`src/rtl/linear_dist_ctrl_pkg.sv`:
```
// Shared defaults and helpers for the linear_dist sequencer.
package ldc_pkg;

  localparam int LDC_NUM_PES    = 4;
  localparam int LDC_DATA_TYPE  = 16;
  localparam int LDC_FIFO_DEPTH = 8;
  // Registered adder stages in a default-width linear_dist chain
  localparam int CHAIN_LAT      = LDC_NUM_PES - 1;

  // Ceiling log2; clog2(1) = 0
  function automatic int clog2(input int v);
    int r;
    r = 0;
    for (int x = v - 1; x > 0; x = x >> 1) r++;
    return r;
  endfunction

  // LSB index of a lane inside a packed vector
  function automatic int lane_lo(input int lane, input int w);
    return lane * w;
  endfunction

endpackage

```
`src/rtl/linear_dist_ctrl_if.sv`:
```
// Input-vector and result handshakes of the linear_dist sequencer.
interface linear_dist_ctrl_if
  import ldc_pkg::*;
#(
  parameter int NUM_PES   = LDC_NUM_PES,
  parameter int DATA_TYPE = LDC_DATA_TYPE
);
  logic                           in_valid;
  logic                           in_ready;
  logic [NUM_PES*DATA_TYPE-1:0]   in_data;
  logic                           out_valid;
  logic                           out_ready;
  logic [DATA_TYPE-1:0]           out_data;

  // Producer/consumer side
  modport master (output in_valid, in_data, out_ready,
                  input  in_ready, out_valid, out_data);
  // Controller side
  modport slave  (input  in_valid, in_data, out_ready,
                  output in_ready, out_valid, out_data);
endinterface

```
`src/rtl/linear_dist_ctrl_result_fifo.sv`:
```
// Result FIFO with occupancy count; head reads as zero when empty.
module ldc_result_fifo
  import ldc_pkg::*;
#(
  parameter int DEPTH = LDC_FIFO_DEPTH,
  parameter int W     = LDC_DATA_TYPE,
  localparam int AW   = clog2(DEPTH),
  localparam int CW   = AW + 1
) (
  input  logic          clk,
  input  logic          rst_n,
  input  logic          push,
  input  logic [W-1:0]  din,
  input  logic          pop,
  output logic [W-1:0]  dout,
  output logic [CW-1:0] count,
  output logic          empty
);
  logic [W-1:0]  mem [DEPTH];
  logic [AW-1:0] wptr, rptr;
  logic          do_pop;

  assign empty  = (count == '0);
  assign do_pop = pop && !empty;   // pop on empty is ignored
  assign dout   = empty ? '0 : mem[rptr];

  // Pointers and count; push+pop leaves count unchanged
  always_ff @(posedge clk or negedge rst_n) begin
    if (!rst_n) begin
      wptr  <= '0;
      rptr  <= '0;
      count <= '0;
    end else begin
      if (push)   wptr <= wptr + AW'(1);
      if (do_pop) rptr <= rptr + AW'(1);
      case ({push, do_pop})
        2'b10:   count <= count + CW'(1);
        2'b01:   count <= count - CW'(1);
        default: count <= count;
      endcase
    end
  end

  // Storage, not reset: only entries below count are ever visible
  always_ff @(posedge clk) begin
    if (push) mem[wptr] <= din;
  end

  // Credit accounting upstream must make a push into a full FIFO impossible
  always_ff @(posedge clk) begin
    if (rst_n) assert (!(push && (count == CW'(DEPTH))));
  end

endmodule

```
`src/rtl/linear_dist_ctrl.sv`:
```
// Sequencer for the linear_dist reduction chain: skews lanes into the chain,
// tracks launches with a valid pipe and buffers results behind credits.
module linear_dist_ctrl
  import ldc_pkg::*;
#(
  parameter int NUM_PES    = LDC_NUM_PES,
  parameter int DATA_TYPE  = LDC_DATA_TYPE,
  parameter int FIFO_DEPTH = LDC_FIFO_DEPTH
) (
  input  logic                         clk,
  input  logic                         rst_n,
  linear_dist_ctrl_if.slave            bus,
  output logic [NUM_PES*DATA_TYPE-1:0] dist_data,
  input  logic [DATA_TYPE-1:0]         dist_result,
  output logic                         busy
);
  localparam int STAGES = NUM_PES - 1;
  localparam int CW     = clog2(FIFO_DEPTH) + 1;

  logic            fire, push;
  logic [STAGES:1] vld_q;
  logic [STAGES:0] vld_pipe;
  logic [CW-1:0]   inflight, fifo_count, credit_sum;
  logic            fifo_empty;

  // Credits come from registers only, so out_ready never reaches in_ready
  assign credit_sum   = fifo_count + inflight;
  assign bus.in_ready = credit_sum < CW'(FIFO_DEPTH);
  assign fire         = bus.in_valid && bus.in_ready;

  // Bit k is high while the vector accepted k cycles ago sits at skew/chain position k
  assign vld_pipe = {vld_q, fire};
  assign push     = vld_pipe[STAGES];

  // Valid shift register tracking each launch through the chain
  always_ff @(posedge clk or negedge rst_n) begin
    if (!rst_n) vld_q <= '0;
    else        vld_q <= vld_pipe[STAGES-1:0];
  end

  // Vectors accepted but not yet written into the FIFO
  always_ff @(posedge clk or negedge rst_n) begin
    if (!rst_n) inflight <= '0;
    else begin
      case ({fire, push})
        2'b10:   inflight <= inflight + CW'(1);
        2'b01:   inflight <= inflight - CW'(1);
        default: inflight <= inflight;
      endcase
    end
  end

  // Per-lane skew: capture register plus i-1 delay registers for lane i >= 2.
  // Each register only advances when its position holds a valid vector, so
  // values persist until the next vector reaches the same position.
  for (genvar i = 0; i < NUM_PES; i++) begin : g_lane
    localparam int DL = (i < 2) ? 0 : i - 1;
    logic [DL:0][DATA_TYPE-1:0] line;

    // Capture and delay line for this lane
    always_ff @(posedge clk or negedge rst_n) begin
      if (!rst_n) line <= '0;
      else begin
        if (vld_pipe[0]) line[0] <= bus.in_data[lane_lo(i, DATA_TYPE) +: DATA_TYPE];
        for (int k = 1; k <= DL; k++)
          if (vld_pipe[k]) line[k] <= line[k-1];
      end
    end

    assign dist_data[lane_lo(i, DATA_TYPE) +: DATA_TYPE] = line[DL];
  end

  ldc_result_fifo #(
    .DEPTH (FIFO_DEPTH),
    .W     (DATA_TYPE)
  ) u_fifo (
    .clk   (clk),
    .rst_n (rst_n),
    .push  (push),
    .din   (dist_result),
    .pop   (bus.out_ready),
    .dout  (bus.out_data),
    .count (fifo_count),
    .empty (fifo_empty)
  );

  assign bus.out_valid = !fifo_empty;
  assign busy          = (|vld_q) || !fifo_empty;

endmodule

```
`src/flat_wrapper.sv`:
```
// flat-port wrapper written by rule: the top's interface ports become plain ports
module linear_dist_ctrl_flat import ldc_pkg::*;
#(
  parameter int NUM_PES    = LDC_NUM_PES,
  parameter int DATA_TYPE  = LDC_DATA_TYPE,
  parameter int FIFO_DEPTH = LDC_FIFO_DEPTH
)
  (clk, rst_n, dist_data, dist_result, busy, bus_in_valid, bus_in_data, bus_out_ready, bus_in_ready, bus_out_valid, bus_out_data);
  linear_dist_ctrl_if #(.NUM_PES(NUM_PES), .DATA_TYPE(DATA_TYPE)) bus_i ();
  input  logic clk;
  input  logic rst_n;
  output logic [NUM_PES*DATA_TYPE-1:0] dist_data;
  input  logic [DATA_TYPE-1:0] dist_result;
  output logic busy;
  input wire logic [$bits(bus_i.in_valid)-1:0] bus_in_valid;
  input wire logic [$bits(bus_i.in_data)-1:0] bus_in_data;
  input wire logic [$bits(bus_i.out_ready)-1:0] bus_out_ready;
  output wire logic [$bits(bus_i.in_ready)-1:0] bus_in_ready;
  output wire logic [$bits(bus_i.out_valid)-1:0] bus_out_valid;
  output wire logic [$bits(bus_i.out_data)-1:0] bus_out_data;
  assign bus_i.in_valid = bus_in_valid;
  assign bus_i.in_data = bus_in_data;
  assign bus_i.out_ready = bus_out_ready;
  assign bus_in_ready = bus_i.in_ready;
  assign bus_out_valid = bus_i.out_valid;
  assign bus_out_data = bus_i.out_data;
  linear_dist_ctrl #(.NUM_PES(NUM_PES), .DATA_TYPE(DATA_TYPE), .FIFO_DEPTH(FIFO_DEPTH)) u_core (.clk(clk), .rst_n(rst_n), .bus(bus_i), .dist_data(dist_data), .dist_result(dist_result), .busy(busy));
endmodule
```
`config.mk`:
```
export PLATFORM = ihp-sg13g2
export DESIGN_NAME = linear_dist_ctrl_flat
export DESIGN_NICKNAME = d
export VERILOG_FILES = /design/src/rtl/linear_dist_ctrl_pkg.sv /design/src/rtl/linear_dist_ctrl_if.sv /design/src/rtl/linear_dist_ctrl_result_fifo.sv /design/src/rtl/linear_dist_ctrl.sv /design/src/flat_wrapper.sv
export SDC_FILE = /design/constraint.sdc
export NUM_CORES = 1
export LEC_CHECK = 0
export BUFFER_PORTS_ARGS = -buffer_cell sg13g2_buf_2
export CAP_MARGIN = 20
export CORE_UTILIZATION = 35
export CTS_BUF_LIST = sg13g2_buf_8
export DETAILED_ROUTE_END_ITERATION = 8
export PLACE_DENSITY = 0.55
export SLEW_MARGIN = 20
export SYNTH_ARGS = -nofsm -noshare
export SYNTH_HDL_FRONTEND = slang
export SYNTH_SLANG_ARGS = --single-unit
```
`constraint.sdc`:
```
create_clock -name clk -period 3.17 [get_ports clk]
set_input_delay 0.634 -clock clk [delete_from_list [all_inputs] [get_ports clk]]
set_output_delay 0.634 -clock clk [all_outputs]
set_load 0.02 [all_outputs]
```
==> results of run 1 <==
==> power by group through the flow <==
stage          logic (mW)  registers (mW)  clock network (mW)
2_1_floorplan      0.0537            4.44                   0
3_3_place_gp        0.119            4.44                   0
3_5_place_dp        0.119            4.44                   0
4_1_cts             0.120            4.40                2.02
5_1_grt             0.135            4.39                2.15
6_report            0.120            4.40                1.97
==> per-stage QoR <==
step	setup slack, ns	cell area [um^2]	util
after floorplan	1.55	21300	-
after global placement	1.24	22300	0.389
after detailed placement	1.19	22300	0.389
after CTS	0.918	23500	0.409
after global routing	0.826	23500	0.409
final	0.976	23500	0.409
==> cell usage after synthesis (4+ instances only) <==
| cell | n | area (um^2) |
|---|---|---|
| sg13g2_buf_4 | 6 | 87.1 |
| sg13g2_nand3_1 | 6 | 54.4 |
| sg13g2_nand2b_1 | 19 | 172 |
| sg13g2_dfrbpq_1 | 257 | 12600 |
| sg13g2_a21oi_1 | 20 | 181 |
| sg13g2_o21ai_1 | 4 | 36.3 |
| sg13g2_nor2_1 | 9 | 65.3 |
| sg13g2_xnor2_1 | 12 | 174 |
| sg13g2_inv_1 | 6 | 32.7 |
| sg13g2_nand2_1 | 26 | 189 |
| sg13g2_buf_1 | 70 | 508 |
| sg13g2_mux2_1 | 243 | 4410 |
| sg13g2_buf_2 | 17 | 154 |
| sg13g2_buf_16 | 5 | 227 |
| sg13g2_mux4_1 | 32 | 1220 |
==> flip-flops by register name (all words and copies together), names as in the netlist <==
name                 cells
u_core.dist_data        32
u_core.u_fifo.count      4
u_core.g_lane.line      80
u_core.inflight          4
u_core.u_fifo.mem      128
u_core.vld_q             3
u_core.u_fifo.wptr       3
u_core.u_fifo.rptr       3
==> layout make-up <==
type	count	area (um^2)	area share
Clock inverter	2	18.1	0.000773
Clock buffer	49	1160	0.0492
Tie cell	128	929	0.0396
Sequential cell	257	12600	0.536
Inverter	6	32.7	0.00139
Timing Repair Buffer	240	2040	0.0871
Multi-Input combinational cell	390	6720	0.286
==> worst max-delay path by stage <==
stage / start / endpoint / slack (ns)
after floorplan: u_core.u_fifo.rptr[0] / bus_out_data[6] / 1.55
after global placement: bus_in_valid / u_core.g_lane[3].line[5] / 1.24
after detailed placement: bus_in_valid / u_core.g_lane[3].line[10] / 1.19
after CTS: u_core.u_fifo.rptr[1] / bus_out_data[6] / 0.92
after global routing: u_core.u_fifo.rptr[1] / bus_out_data[6] / 0.83
final: u_core.u_fifo.rptr[1] / bus_out_data[6] / 0.98
==> metal layers <==
| layer | part of all wire | track usage | up-vias |
|---|---|---|---|
| Metal3 | 0.49 | 0.104 | 13 |
| Metal2 | 0.51 | 0.132 | 2717 |
| Metal4 | 0.0030 | 0 | 0 |
| Metal5 | 0 | 0 | - |
| Metal1 | - | - | 3367 |
==> logic make-up (layout without fill, tap and decap cells) <==
kind of cell	count (synthesis)	after routing	synth area share
flops	257	257	0.617
other cells	1	128	0.000356
mux	275	275	0.276
compound gates	28	28	0.0129
simple gates	73	73	0.0304
buf+inv	107	297	0.0529
xor+xnor	14	14	0.00997
==> worst reg2reg max path, delay by kind of cell (launching register included) <==
family,cells,stage delay [ns]
DFF,1,0.25
and+or+nand+nor,1,0.32
buffers and inverters,3,0.62
muxes,1,0.18
AOI/OAI and AO/OA,3,0.44
==> impl_metrics.prom, run 1 <==
# TYPE chip_impl_metric gauge
chip_impl_info{name="outcome",value="finished, final reports clean"} 1
chip_impl_metric{name="nFillCells",unit=""} 3350
chip_impl_metric{name="avgRoutedWirePerCell",unit="um"} 31.4
chip_impl_metric{name="number_of_clock_sinks",unit=""} 257
chip_impl_metric{name="initial_antenna_violation_count",unit=""} 0
chip_impl_metric{name="total_switching_power",unit="uW"} 903
chip_impl_info{name="layout.cells.most_common_list",value="sg13g2_dfrbpq_1 (257), sg13g2_mux2_1 (243), sg13g2_buf_2 (167), sg13g2_tiehi (128), sg13g2_buf_1 (73)"} 1
chip_impl_metric{name="timing.slew.headroom",unit=""} 0.644
chip_impl_metric{name="cellInternalPower",unit="mW"} 5.58
chip_impl_metric{name="fin_worst_hold_slack",unit="ns"} 0.306
chip_impl_metric{name="synthToLayoutAreaGrowth",unit="%"} 15.2
chip_impl_info{name="setup.worst_path.class",value="flip-flop to output port"} 1
chip_impl_info{name="crit_path_end_kind",value="output port"} 1
chip_impl_metric{name="globalRouteTotalUtil",unit=""} 0.0585
chip_impl_metric{name="placement.io_buffers",unit=""} 166
chip_impl_metric{name="cap_violations",unit=""} 0
chip_impl_metric{name="post_synth_num_cell_types",unit=""} 29
chip_impl_metric{name="worst-r2r-cell-count",unit=""} 8
chip_impl_metric{name="final.period_utilization",unit=""} 0.692
chip_impl_metric{name="amount_of_wire_on_metal4_after_detailed_routing",unit="um"} 100
chip_impl_metric{name="clkPwrFrac",unit=""} 0.304
chip_impl_info{name="hold_wc_startpoint",value="u_core.vld_q[2]"} 1
chip_impl_info{name="crit-reg2reg-capture",value="u_core.g_lane[3].line[10]"} 1
chip_impl_metric{name="post-place-cells",unit=""} 1021
chip_impl_metric{name="r2r_setup_slack",unit="ns"} 1.24
chip_impl_metric{name="post_synth_inst_count",unit=""} 755
chip_impl_metric{name="seq_power_share",unit=""} 0.678
chip_impl_metric{name="drv_fanout",unit=""} 0
chip_impl_metric{name="ys_seq_elements",unit=""} 257
chip_impl_info{name="synth_flop_cell",value="sg13g2_dfrbpq_1"} 1
chip_impl_metric{name="crit_buf_inv",unit=""} 3
chip_impl_metric{name="effective_utilization_at_floorplan",unit=""} 0.355
chip_impl_metric{name="powerDensity",unit="nW/um^2"} 276
chip_impl_metric{name="cts.path.max_buffers",unit=""} 3
chip_impl_metric{name="hpwl",unit="um"} 25400
chip_impl_metric{name="n_tap_cell",unit=""} 0
chip_impl_metric{name="detailroute.via_count",unit=""} 6097
chip_impl_info{name="worst_path_dominant_cell_family",value="buffers and inverters"} 1
chip_impl_info{name="hold-path-endpoint",value="u_core.vld_q[3]"} 1
chip_impl_metric{name="route.detailed.drc",unit=""} 0
chip_impl_metric{name="first_global_vias",unit=""} 7141
chip_impl_metric{name="detail_route.first_pass.iterations",unit=""} 4
chip_impl_metric{name="hold_depth",unit=""} 0
chip_impl_metric{name="die_x",unit="um"} 276
chip_impl_metric{name="worstMarginPinSlew",unit="ns"} 0.891
chip_impl_metric{name="grt_first_pass_wirelength",unit="um"} 51200
chip_impl_metric{name="netSwitchingFraction",unit=""} 0.139
chip_impl_metric{name="peak_per_stage_delay_on_the_critical_path",unit="ns"} 0.31
chip_impl_metric{name="cts_repair_resize_count",unit=""} 0
chip_impl_metric{name="total_of_hold_buffers_inserted_after_clock_tree_synthesis",unit=""} 0
chip_impl_metric{name="metal3_length",unit="um"} 16400
chip_impl_info{name="mostFrequentLayoutCell",value="sg13g2_dfrbpq_1"} 1
chip_impl_metric{name="finalNetCount",unit=""} 1149
chip_impl_metric{name="syn-mean-instance-area",unit="um^2"} 27.0
chip_impl_metric{name="period_needed",unit="ns"} 2.19
chip_impl_metric{name="clock_latency_at_the_later_pin_of_the_worst_skew_pair",unit="ns"} 0.28
chip_impl_metric{name="design_power_total",unit="mW"} 6.49
chip_impl_metric{name="clk_pin_slew",unit="ns"} 0.03
chip_impl_metric{name="final_cell_count_no_fill",unit=""} 1072
chip_impl_metric{name="ant_nets",unit=""} 0
chip_impl_metric{name="worst_ep_arrival_time",unit="ns"} 1.56
chip_impl_metric{name="core_area",unit="um^2"} 57400
chip_impl_metric{name="cts_post_setup_buffers_inserted",unit=""} 0
chip_impl_metric{name="number_of_cts_inserted_buffers",unit=""} 42
chip_impl_metric{name="leakage",unit="nW"} 2260
chip_impl_metric{name="fmax",unit="MHz"} 456
chip_impl_metric{name="std_cell_rows",unit=""} 63
chip_impl_metric{name="drt_iter0_drc",unit=""} 163
chip_impl_metric{name="grt_max_degree",unit=""} 9
chip_impl_metric{name="dieHeight",unit="um"} 276
chip_impl_info{name="grt_setup_unrepaired",value="false"} 1
chip_impl_metric{name="drt_wl_total",unit="um"} 33600
chip_impl_metric{name="worst_ir_drop_vdd",unit="uV"} 8760
chip_impl_metric{name="clock-skew-final",unit="ns"} 0.00716
chip_impl_metric{name="design.die.area",unit="um^2"} 76400
chip_impl_metric{name="crit_fanout",unit=""} 8
chip_impl_metric{name="post_route_cells_drive_above_1_share",unit=""} 0.203
chip_impl_info{name="cpMostUsedCell",value="sg13g2_buf_1"} 1
chip_impl_metric{name="clock_tree.htree_level_count",unit=""} 3
chip_impl_info{name="tritoncts",value="done"} 1
chip_impl_metric{name="post_drt_via_cell_ratio",unit=""} 5.69
chip_impl_info{name="clk_root_buffer_cell",value="sg13g2_buf_8"} 1
chip_impl_metric{name="io-pin-count",unit=""} 167
chip_impl_metric{name="antenna-diode-count",unit=""} 0
chip_impl_info{name="launching_element_type_of_the_critical_path",value="flip-flop"} 1
chip_impl_metric{name="yosys_warnings",unit=""} 1
chip_impl_metric{name="drv_slew",unit=""} 0
chip_impl_info{name="cpMaxStageDelayCell",value="sg13g2_buf_1"} 1
chip_impl_info{name="critical_path.reg2reg.startpoint",value="u_core.u_fifo.count[0]"} 1
chip_impl_metric{name="setup_tns_after_final_layout",unit="ns"} 0
chip_impl_metric{name="synthesized_area",unit="um^2"} 20400
chip_impl_info{name="hold_path_class",value="flip-flop to flip-flop"} 1
chip_impl_info{name="path_cells",value="buf_1, buf_1, mux4_1, nand2b_1, a21oi_1, buf_2"} 1
chip_impl_metric{name="metal2Wirelength",unit="um"} 17100
chip_impl_metric{name="comb_power_share",unit=""} 0.019
chip_impl_metric{name="seq_area_frac_synth",unit=""} 0.617
chip_impl_metric{name="report.final.setup_viol",unit=""} 0
chip_impl_metric{name="place_congestion",unit=""} 0.572
chip_impl_metric{name="worst-path-stages",unit=""} 6
chip_impl_metric{name="critical_path_required",unit="ns"} 2.54
chip_impl_metric{name="grt.overflow.total",unit=""} 0
chip_impl_metric{name="finalHoldViolations",unit=""} 0
No activity file was read; power rests on OpenSTA's default activity.
==> run 2: changes to the inputs <==
==> constraint.sdc (replaced) <==
create_clock -name clk -period 2.3 [get_ports clk]
set_input_delay 0.46 -clock clk [delete_from_list [all_inputs] [get_ports clk]]
set_output_delay 0.46 -clock clk [all_outputs]
set_load 0.02 [all_outputs]
==> run 2 against run 1 <==
Die area stayed put. Worst setup slack got worse by 0.60 ns. Final area rose by 0.16%. Non-clock buffer count is 3 higher. Sequential share of layout area decreased by 0.087 points. Via count increased by 0.79%. Clock skew rose by 0.0032 ns. Register-to-register slack got worse by 0.55 ns. Clock power grew 40%. Hold slack improved by 0.0081 ns.
==> impl_metrics.prom, run 2 (synthesis gave the netlist of run 1 again) <==
# TYPE chip_impl_metric gauge
chip_impl_info{name="path_cells",value="buf_1, mux4_1, nand2_1, a21oi_1, buf_2"} 1
chip_impl_metric{name="critical_path_required",unit="ns"} 1.84
chip_impl_metric{name="report.final.setup_viol",unit=""} 0
chip_impl_metric{name="final.period_utilization",unit=""} 0.837
chip_impl_metric{name="n_tap_cell",unit=""} 0
chip_impl_metric{name="total_of_hold_buffers_inserted_after_clock_tree_synthesis",unit=""} 0
chip_impl_metric{name="die_x",unit="um"} 276
chip_impl_metric{name="setup_tns_after_final_layout",unit="ns"} 0
chip_impl_metric{name="synthToLayoutAreaGrowth",unit="%"} 15.4
chip_impl_metric{name="grt_first_pass_wirelength",unit="um"} 51600
chip_impl_metric{name="placement.io_buffers",unit=""} 166
chip_impl_metric{name="detailroute.via_count",unit=""} 6145
chip_impl_metric{name="core_area",unit="um^2"} 57400
chip_impl_metric{name="metal2Wirelength",unit="um"} 17200
chip_impl_metric{name="drv_slew",unit=""} 0
chip_impl_info{name="mostFrequentLayoutCell",value="sg13g2_dfrbpq_1"} 1
chip_impl_metric{name="clock_latency_at_the_later_pin_of_the_worst_skew_pair",unit="ns"} 0.29
chip_impl_metric{name="peak_per_stage_delay_on_the_critical_path",unit="ns"} 0.34
chip_impl_metric{name="std_cell_rows",unit=""} 63
chip_impl_metric{name="worstMarginPinSlew",unit="ns"} 0.618
chip_impl_metric{name="route.detailed.drc",unit=""} 0
chip_impl_info{name="clk_root_buffer_cell",value="sg13g2_buf_8"} 1
chip_impl_metric{name="metal3_length",unit="um"} 16900
chip_impl_metric{name="hpwl",unit="um"} 25700
chip_impl_metric{name="antenna-diode-count",unit=""} 0
chip_impl_metric{name="cts_post_setup_buffers_inserted",unit=""} 0
chip_impl_metric{name="cts.path.max_buffers",unit=""} 3
chip_impl_metric{name="drv_fanout",unit=""} 0
chip_impl_info{name="largest-register",value="u_core.u_fifo.mem"} 1
chip_impl_metric{name="layout.cell_area.non_filler",unit="um^2"} 23500
chip_impl_metric{name="place_area",unit="um^2"} 22300
chip_impl_metric{name="finalHoldViolations",unit=""} 0
chip_impl_metric{name="cts_repair_resize_count",unit=""} 0
chip_impl_metric{name="fmax",unit="MHz"} 520
chip_impl_metric{name="ant_nets",unit=""} 0
chip_impl_metric{name="first_global_vias",unit=""} 7066
chip_impl_metric{name="globalRouteTotalUtil",unit=""} 0.0591
chip_impl_metric{name="clock-skew-final",unit="ns"} 0.0104
chip_impl_metric{name="period_needed",unit="ns"} 1.92
chip_impl_metric{name="crit_fanout",unit=""} 8
chip_impl_metric{name="finalNetCount",unit=""} 1152
chip_impl_metric{name="post_drt_via_cell_ratio",unit=""} 5.72
chip_impl_info{name="crit_path_end_kind",value="output port"} 1
chip_impl_info{name="launching_element_type_of_the_critical_path",value="flip-flop"} 1
chip_impl_info{name="grt_setup_unrepaired",value="false"} 1
chip_impl_metric{name="drt_wl_total",unit="um"} 34200
chip_impl_metric{name="avgRoutedWirePerCell",unit="um"} 31.8
chip_impl_info{name="layout.cells.most_common_list",value="sg13g2_dfrbpq_1 (257), sg13g2_mux2_1 (243), sg13g2_buf_2 (173), sg13g2_tiehi (128), sg13g2_buf_1 (70)"} 1
chip_impl_metric{name="powerDensity",unit="nW/um^2"} 382
chip_impl_metric{name="detail_route.first_pass.iterations",unit=""} 4
chip_impl_metric{name="drt_iter0_drc",unit=""} 151
chip_impl_metric{name="dieHeight",unit="um"} 276
chip_impl_metric{name="design.die.area",unit="um^2"} 76400
chip_impl_info{name="hold_path_class",value="flip-flop to flip-flop"} 1
chip_impl_metric{name="number_of_clock_sinks",unit=""} 257
chip_impl_metric{name="clk_pin_slew",unit="ns"} 0.03
chip_impl_metric{name="initial_antenna_violation_count",unit=""} 0
chip_impl_metric{name="worst_ep_arrival_time",unit="ns"} 1.46
chip_impl_metric{name="amount_of_wire_on_metal4_after_detailed_routing",unit="um"} 102
chip_impl_info{name="cpMaxStageDelayCell",value="sg13g2_dfrbpq_1"} 1
chip_impl_info{name="tritoncts",value="done"} 1
chip_impl_metric{name="place_congestion",unit=""} 0.570
chip_impl_metric{name="leakage",unit="nW"} 2260
chip_impl_metric{name="number_of_cts_inserted_buffers",unit=""} 42
chip_impl_info{name="outcome",value="finished, final reports clean"} 1
chip_impl_metric{name="worst_ir_drop_vdd",unit="uV"} 3890
chip_impl_metric{name="grt_max_degree",unit=""} 9
chip_impl_metric{name="grt.overflow.total",unit=""} 0
chip_impl_info{name="setup.worst_path.class",value="flip-flop to output port"} 1
chip_impl_metric{name="cap_violations",unit=""} 0
chip_impl_metric{name="effective_utilization_at_floorplan",unit=""} 0.355
chip_impl_metric{name="largest_register_ffs",unit=""} 128
chip_impl_metric{name="clock_tree.htree_level_count",unit=""} 3
chip_impl_metric{name="io-pin-count",unit=""} 167
chip_impl_metric{name="post_route_cells_drive_above_1_share",unit=""} 0.207
chip_impl_metric{name="timing.slew.headroom",unit=""} 0.754
[run 2: cell types whose count changed in the layout (fill, tap and decap cells not counted)]
cell,before,now
sg13g2_buf_1,73,70
sg13g2_inv_4,1,0
sg13g2_inv_2,1,0
sg13g2_buf_2,167,173
sg13g2_inv_8,0,1
sg13g2_inv_1,6,7
[run 2: path summary, 6_finish.rpt]
check / startpoint / endpoint / slack (ns) / cells past startpoint
worst max-delay path: u_core.u_fifo.rptr[0] / bus_out_data[3] / 0.38 / 5
worst min-delay path: u_core.g_lane[2].line[4] / u_core.dist_data[36] / 0.31 / 1
worst max register to register: u_core.u_fifo.count[0] / u_core.g_lane[0].line[7] / 0.69 / 7
worst min register to register: u_core.g_lane[2].line[4] / u_core.dist_data[36] / 0.31 / 1
max in group asynchronous: rst_n / u_core.g_lane[2].line[1] / 1.24 / 4
min in group asynchronous: rst_n / u_core.g_lane[2].line[6] / 0.41 / 1
[run 2: layer usage]
layer / global-route usage / share of wire / vias up
Metal3: 0.106 / 0.49 / 9
Metal2: 0.133 / 0.50 / 2760
Metal1: - / - / 3376
Metal4: 0 / 0.0030 / 0
Metal5: 0 / 0 / -
[run 2: final cells by class]
class / count / area [um^2]
Multi-Input combinational cell: 390 / 6720
Fill cell: 3336 / 33900
Inverter: 6 / 32.7
Clock inverter: 2 / 23.6
Tie cell: 128 / 929
Timing Repair Buffer: 243 / 2080
Sequential cell: 257 / 12600
Clock buffer: 49 / 1160
[run 2: metrics by stage]
| stage | setup WS [ns] | power (mW) | cells | util | hold WS [ns] |
|---|---|---|---|---|---|
| finish | 0.376 | 8.98 | 1075 | 0.410 | 0.314 |
| global placement | 0.669 | 6.28 | 1024 | 0.389 | 0.304 |
| floorplan | 0.853 | 6.19 | 882 | - | 0.191 |
| global route | 0.259 | 9.23 | 1075 | 0.410 | 0.311 |
| CTS | 0.331 | 9.04 | 1075 | 0.410 | 0.313 |
| detailed placement | 0.648 | 6.29 | 1024 | 0.389 | 0.305 |
[run 2: power by group]
group	internal [mW]	total [mW]	switching [mW]
clock	1.58	2.75	1.17
combinational	0.0725	0.166	0.0938
sequential	6.05	6.06	0.0141
[run 2: worst max-delay path: cells and delay by family (launching register included)]
family                 cells  cell delay (ns)
flip-flops                 1             0.34
AND/OR/NAND/NOR            1             0.05
multiplexers               1             0.30
buffers and inverters      2             0.42
AO/OA/AOI/OAI              1             0.07
==> run 3: changes to the inputs <==
--- a/config.mk
+++ b/config.mk
@@ -10,7 +10,7 @@
 export CORE_UTILIZATION = 35
 export CTS_BUF_LIST = sg13g2_buf_8
 export DETAILED_ROUTE_END_ITERATION = 8
-export PLACE_DENSITY = 0.55
+export PLACE_DENSITY = 0.57
 export SLEW_MARGIN = 20
 export SYNTH_ARGS = -nofsm -noshare
 export SYNTH_HDL_FRONTEND = slang
==> constraint.sdc (replaced) <==
create_clock -name clk -period 1.7 [get_ports clk]
set_input_delay 0.34 -clock clk [delete_from_list [all_inputs] [get_ports clk]]
set_output_delay 0.34 -clock clk [all_outputs]
set_load 0.02 [all_outputs]
==> run 3 against run 2 <==
Clock-buffer cell count is the same. Worst setup slack lost 0.28 ns. Sequential share of layout area shrank 0.47 points. Routed wire length grew 2.0%. Hold slack lost 0.077 ns. Flip-flop and latch count is the same. Largest power group unchanged.
==> impl_metrics.prom, run 3 (synthesis gave the netlist of run 1 again) <==
# TYPE chip_impl_metric gauge
chip_impl_metric{name="number_of_clock_sinks",unit=""} 257
chip_impl_metric{name="dieHeight",unit="um"} 276
chip_impl_metric{name="route.detailed.drc",unit=""} 0
chip_impl_metric{name="hpwl",unit="um"} 26300
chip_impl_metric{name="design_power_total",unit="mW"} 12.1
chip_impl_metric{name="effective_utilization_at_floorplan",unit=""} 0.355
chip_impl_metric{name="drv_fanout",unit=""} 0
chip_impl_metric{name="number_of_cts_inserted_buffers",unit=""} 42
chip_impl_info{name="setup.worst_path.class",value="flip-flop to output port"} 1
chip_impl_metric{name="cts.path.max_buffers",unit=""} 3
chip_impl_metric{name="clock-skew-final",unit="ns"} 0.00820
chip_impl_metric{name="setup_slack",unit="ns"} 0.101
chip_impl_metric{name="drt_wl_total",unit="um"} 34800
chip_impl_metric{name="dpl_worst_slack",unit="ns"} 0.175
chip_impl_metric{name="fin_worst_hold_slack",unit="ns"} 0.237
chip_impl_metric{name="clk_pin_slew",unit="ns"} 0.03
chip_impl_metric{name="grt_first_pass_wirelength",unit="um"} 53200
chip_impl_info{name="grt_setup_unrepaired",value="true"} 1
chip_impl_info{name="top_signal_layer_used",value="Metal4"} 1
chip_impl_metric{name="initial_antenna_violation_count",unit=""} 0
chip_impl_metric{name="powerDensity",unit="nW/um^2"} 511
chip_impl_metric{name="finalNetCount",unit=""} 1159
chip_impl_metric{name="cellInternalPower",unit="mW"} 10.4
chip_impl_metric{name="fmax",unit="MHz"} 625
chip_impl_info{name="outcome",value="finished, final reports clean"} 1
chip_impl_metric{name="place_congestion",unit=""} 0.566
chip_impl_metric{name="core_area",unit="um^2"} 57400
chip_impl_metric{name="synthToLayoutAreaGrowth",unit="%"} 16.4
chip_impl_metric{name="leakage",unit="nW"} 2260
chip_impl_metric{name="final.period_utilization",unit=""} 0.941
chip_impl_metric{name="ant_nets",unit=""} 0
chip_impl_info{name="mostFrequentLayoutCell",value="sg13g2_dfrbpq_1"} 1
chip_impl_metric{name="nFillCells",unit=""} 3330
chip_impl_metric{name="worst_ep_arrival_time",unit="ns"} 1.26
chip_impl_metric{name="detailroute.via_count",unit=""} 6172
chip_impl_metric{name="grt_max_degree",unit=""} 9
chip_impl_metric{name="avgRoutedWirePerCell",unit="um"} 32.2
chip_impl_info{name="tritoncts",value="done"} 1
chip_impl_metric{name="clock_latency_at_the_later_pin_of_the_worst_skew_pair",unit="ns"} 0.29
chip_impl_metric{name="post_route_cells_drive_above_1_share",unit=""} 0.227
chip_impl_metric{name="clock_tree.htree_level_count",unit=""} 3
chip_impl_metric{name="metal3_length",unit="um"} 17400
chip_impl_metric{name="metal2Wirelength",unit="um"} 17500
chip_impl_metric{name="largest_register_ffs",unit=""} 128
chip_impl_metric{name="crit_fanout",unit=""} 8
chip_impl_metric{name="critical_path_required",unit="ns"} 1.36
chip_impl_metric{name="timing.slew.headroom",unit=""} 0.859
chip_impl_info{name="crit_path_end_kind",value="output port"} 1
chip_impl_metric{name="globalRouteTotalUtil",unit=""} 0.0606
chip_impl_info{name="layout.cells.most_common_list",value="sg13g2_dfrbpq_1 (255), sg13g2_mux2_1 (243), sg13g2_buf_2 (181), sg13g2_tiehi (128), sg13g2_buf_1 (58)"} 1
chip_impl_metric{name="amount_of_wire_on_metal4_after_detailed_routing",unit="um"} 2
chip_impl_metric{name="fin_util",unit=""} 0.414
chip_impl_metric{name="n_tap_cell",unit=""} 0
chip_impl_info{name="largest-register",value="u_core.u_fifo.mem"} 1
chip_impl_metric{name="total_of_hold_buffers_inserted_after_clock_tree_synthesis",unit=""} 0
chip_impl_metric{name="post_drt_via_cell_ratio",unit=""} 5.70
chip_impl_metric{name="total_switching_power",unit="mW"} 1.72
chip_impl_metric{name="die_x",unit="um"} 276
chip_impl_metric{name="worst_ir_drop_vdd",unit="uV"} 6640
chip_impl_metric{name="design.die.area",unit="um^2"} 76400
chip_impl_metric{name="io-pin-count",unit=""} 167
chip_impl_metric{name="drt_iter0_drc",unit=""} 158
chip_impl_metric{name="antenna-diode-count",unit=""} 0
chip_impl_metric{name="drv_slew",unit=""} 0
chip_impl_metric{name="period_needed",unit="ns"} 1.60
chip_impl_metric{name="r2r_setup_slack",unit="ns"} 0.17
chip_impl_metric{name="comb_power_share",unit=""} 0.019
chip_impl_metric{name="cap_violations",unit=""} 0
chip_impl_metric{name="grt.overflow.total",unit=""} 0
chip_impl_info{name="clk_root_buffer_cell",value="sg13g2_buf_8"} 1
chip_impl_metric{name="worstMarginPinSlew",unit="ns"} 0.353
chip_impl_metric{name="seq_power_share",unit=""} 0.675
chip_impl_metric{name="report.final.setup_viol",unit=""} 0
chip_impl_info{name="launching_element_type_of_the_critical_path",value="flip-flop"} 1
chip_impl_metric{name="placement.io_buffers",unit=""} 166
chip_impl_metric{name="netSwitchingFraction",unit=""} 0.142
chip_impl_metric{name="clkPwrFrac",unit=""} 0.306
chip_impl_metric{name="detail_route.first_pass.iterations",unit=""} 4
chip_impl_info{name="hold_path_class",value="flip-flop to flip-flop"} 1
chip_impl_metric{name="first_global_vias",unit=""} 7303
chip_impl_metric{name="finalHoldViolations",unit=""} 0
chip_impl_metric{name="std_cell_rows",unit=""} 63
-- run 3: cell count changes in the layout (fill, tap and decap cells not counted) --
| cell | delta |
|---|---|
| sg13g2_dfrbpq_2 | +2 |
| sg13g2_buf_2 | +8 |
| sg13g2_nor4_1 | -1 |
| sg13g2_buf_8 | +6 |
| sg13g2_nor4_2 | +1 |
| sg13g2_buf_1 | -12 |
| sg13g2_buf_4 | +5 |
| sg13g2_inv_1 | -1 |
| sg13g2_dfrbpq_1 | -2 |
| sg13g2_inv_2 | +1 |
-- run 3: worst max-delay path: stages, from the launching register on --
cell and delay [ns]:
sg13g2_dfrbpq_1 0.24, sg13g2_nor4_2 0.26, sg13g2_buf_8 0.15, sg13g2_buf_4 0.13
sg13g2_a21oi_1 0.07, sg13g2_buf_2 0.12
-- run 3: layout make-up --
| class | instances | area (um^2) | area share |
|---|---|---|---|
| Clock inverter | 2 | 23.6 | 0.000994 |
| Timing Repair Buffer | 250 | 2280 | 0.0959 |
| Inverter | 6 | 34.5 | 0.00145 |
| Sequential cell | 257 | 12600 | 0.530 |
| Tie cell | 128 | 929 | 0.0391 |
| Clock buffer | 49 | 1160 | 0.0487 |
| Multi-Input combinational cell | 390 | 6730 | 0.283 |
-- run 3: repair_timing --
action,4_1_cts,5_1_grt
gates resized for setup,5,7
pin swaps,1,1
setup endpoints to repair,14,15
setup buffers,0,0
-- run 3: final timing paths --
check | start | to | depth (start not counted)
max | u_core.u_fifo.count[0] | bus_out_data[12] | 5
min | u_core.vld_q[2] | u_core.vld_q[3] | 0
max reg2reg | u_core.u_fifo.count[0] | u_core.g_lane[0].line[8] | 7
min reg2reg | u_core.vld_q[2] | u_core.vld_q[3] | 0
max in group asynchronous | rst_n | u_core.u_fifo.rptr[2] | 3
min in group asynchronous | rst_n | u_core.g_lane[0].line[2] | 2
-- run 3: stage by stage --
stage | instance area (um^2) | TNS (ns) | std cells
after floorplan | 21300 | 0 | 882
after global placement | 22500 | 0 | 1031
after detailed placement | 22500 | 0 | 1031
after CTS | 23700 | 0 | 1082
after global routing | 23700 | -0.0227 | 1082
final | 23700 | 0 | 1082
-- run 3: power groups by stage --
stage	sequential, mW	combinational, mW	clock [mW]
floorplan	8.27	0.100	0
global placement	8.28	0.225	0
detailed placement	8.28	0.226	0
CTS	8.20	0.227	3.81
global route	8.19	0.257	4.05
finish	8.20	0.228	3.71
-- run 3: routing by layer --
metal   vias to the layer above  GRT usage
Metal4                        0  0.0000564
Metal1                     3389          -
Metal5                        -          0
Metal2                     2781      0.133
Metal3                        2      0.111
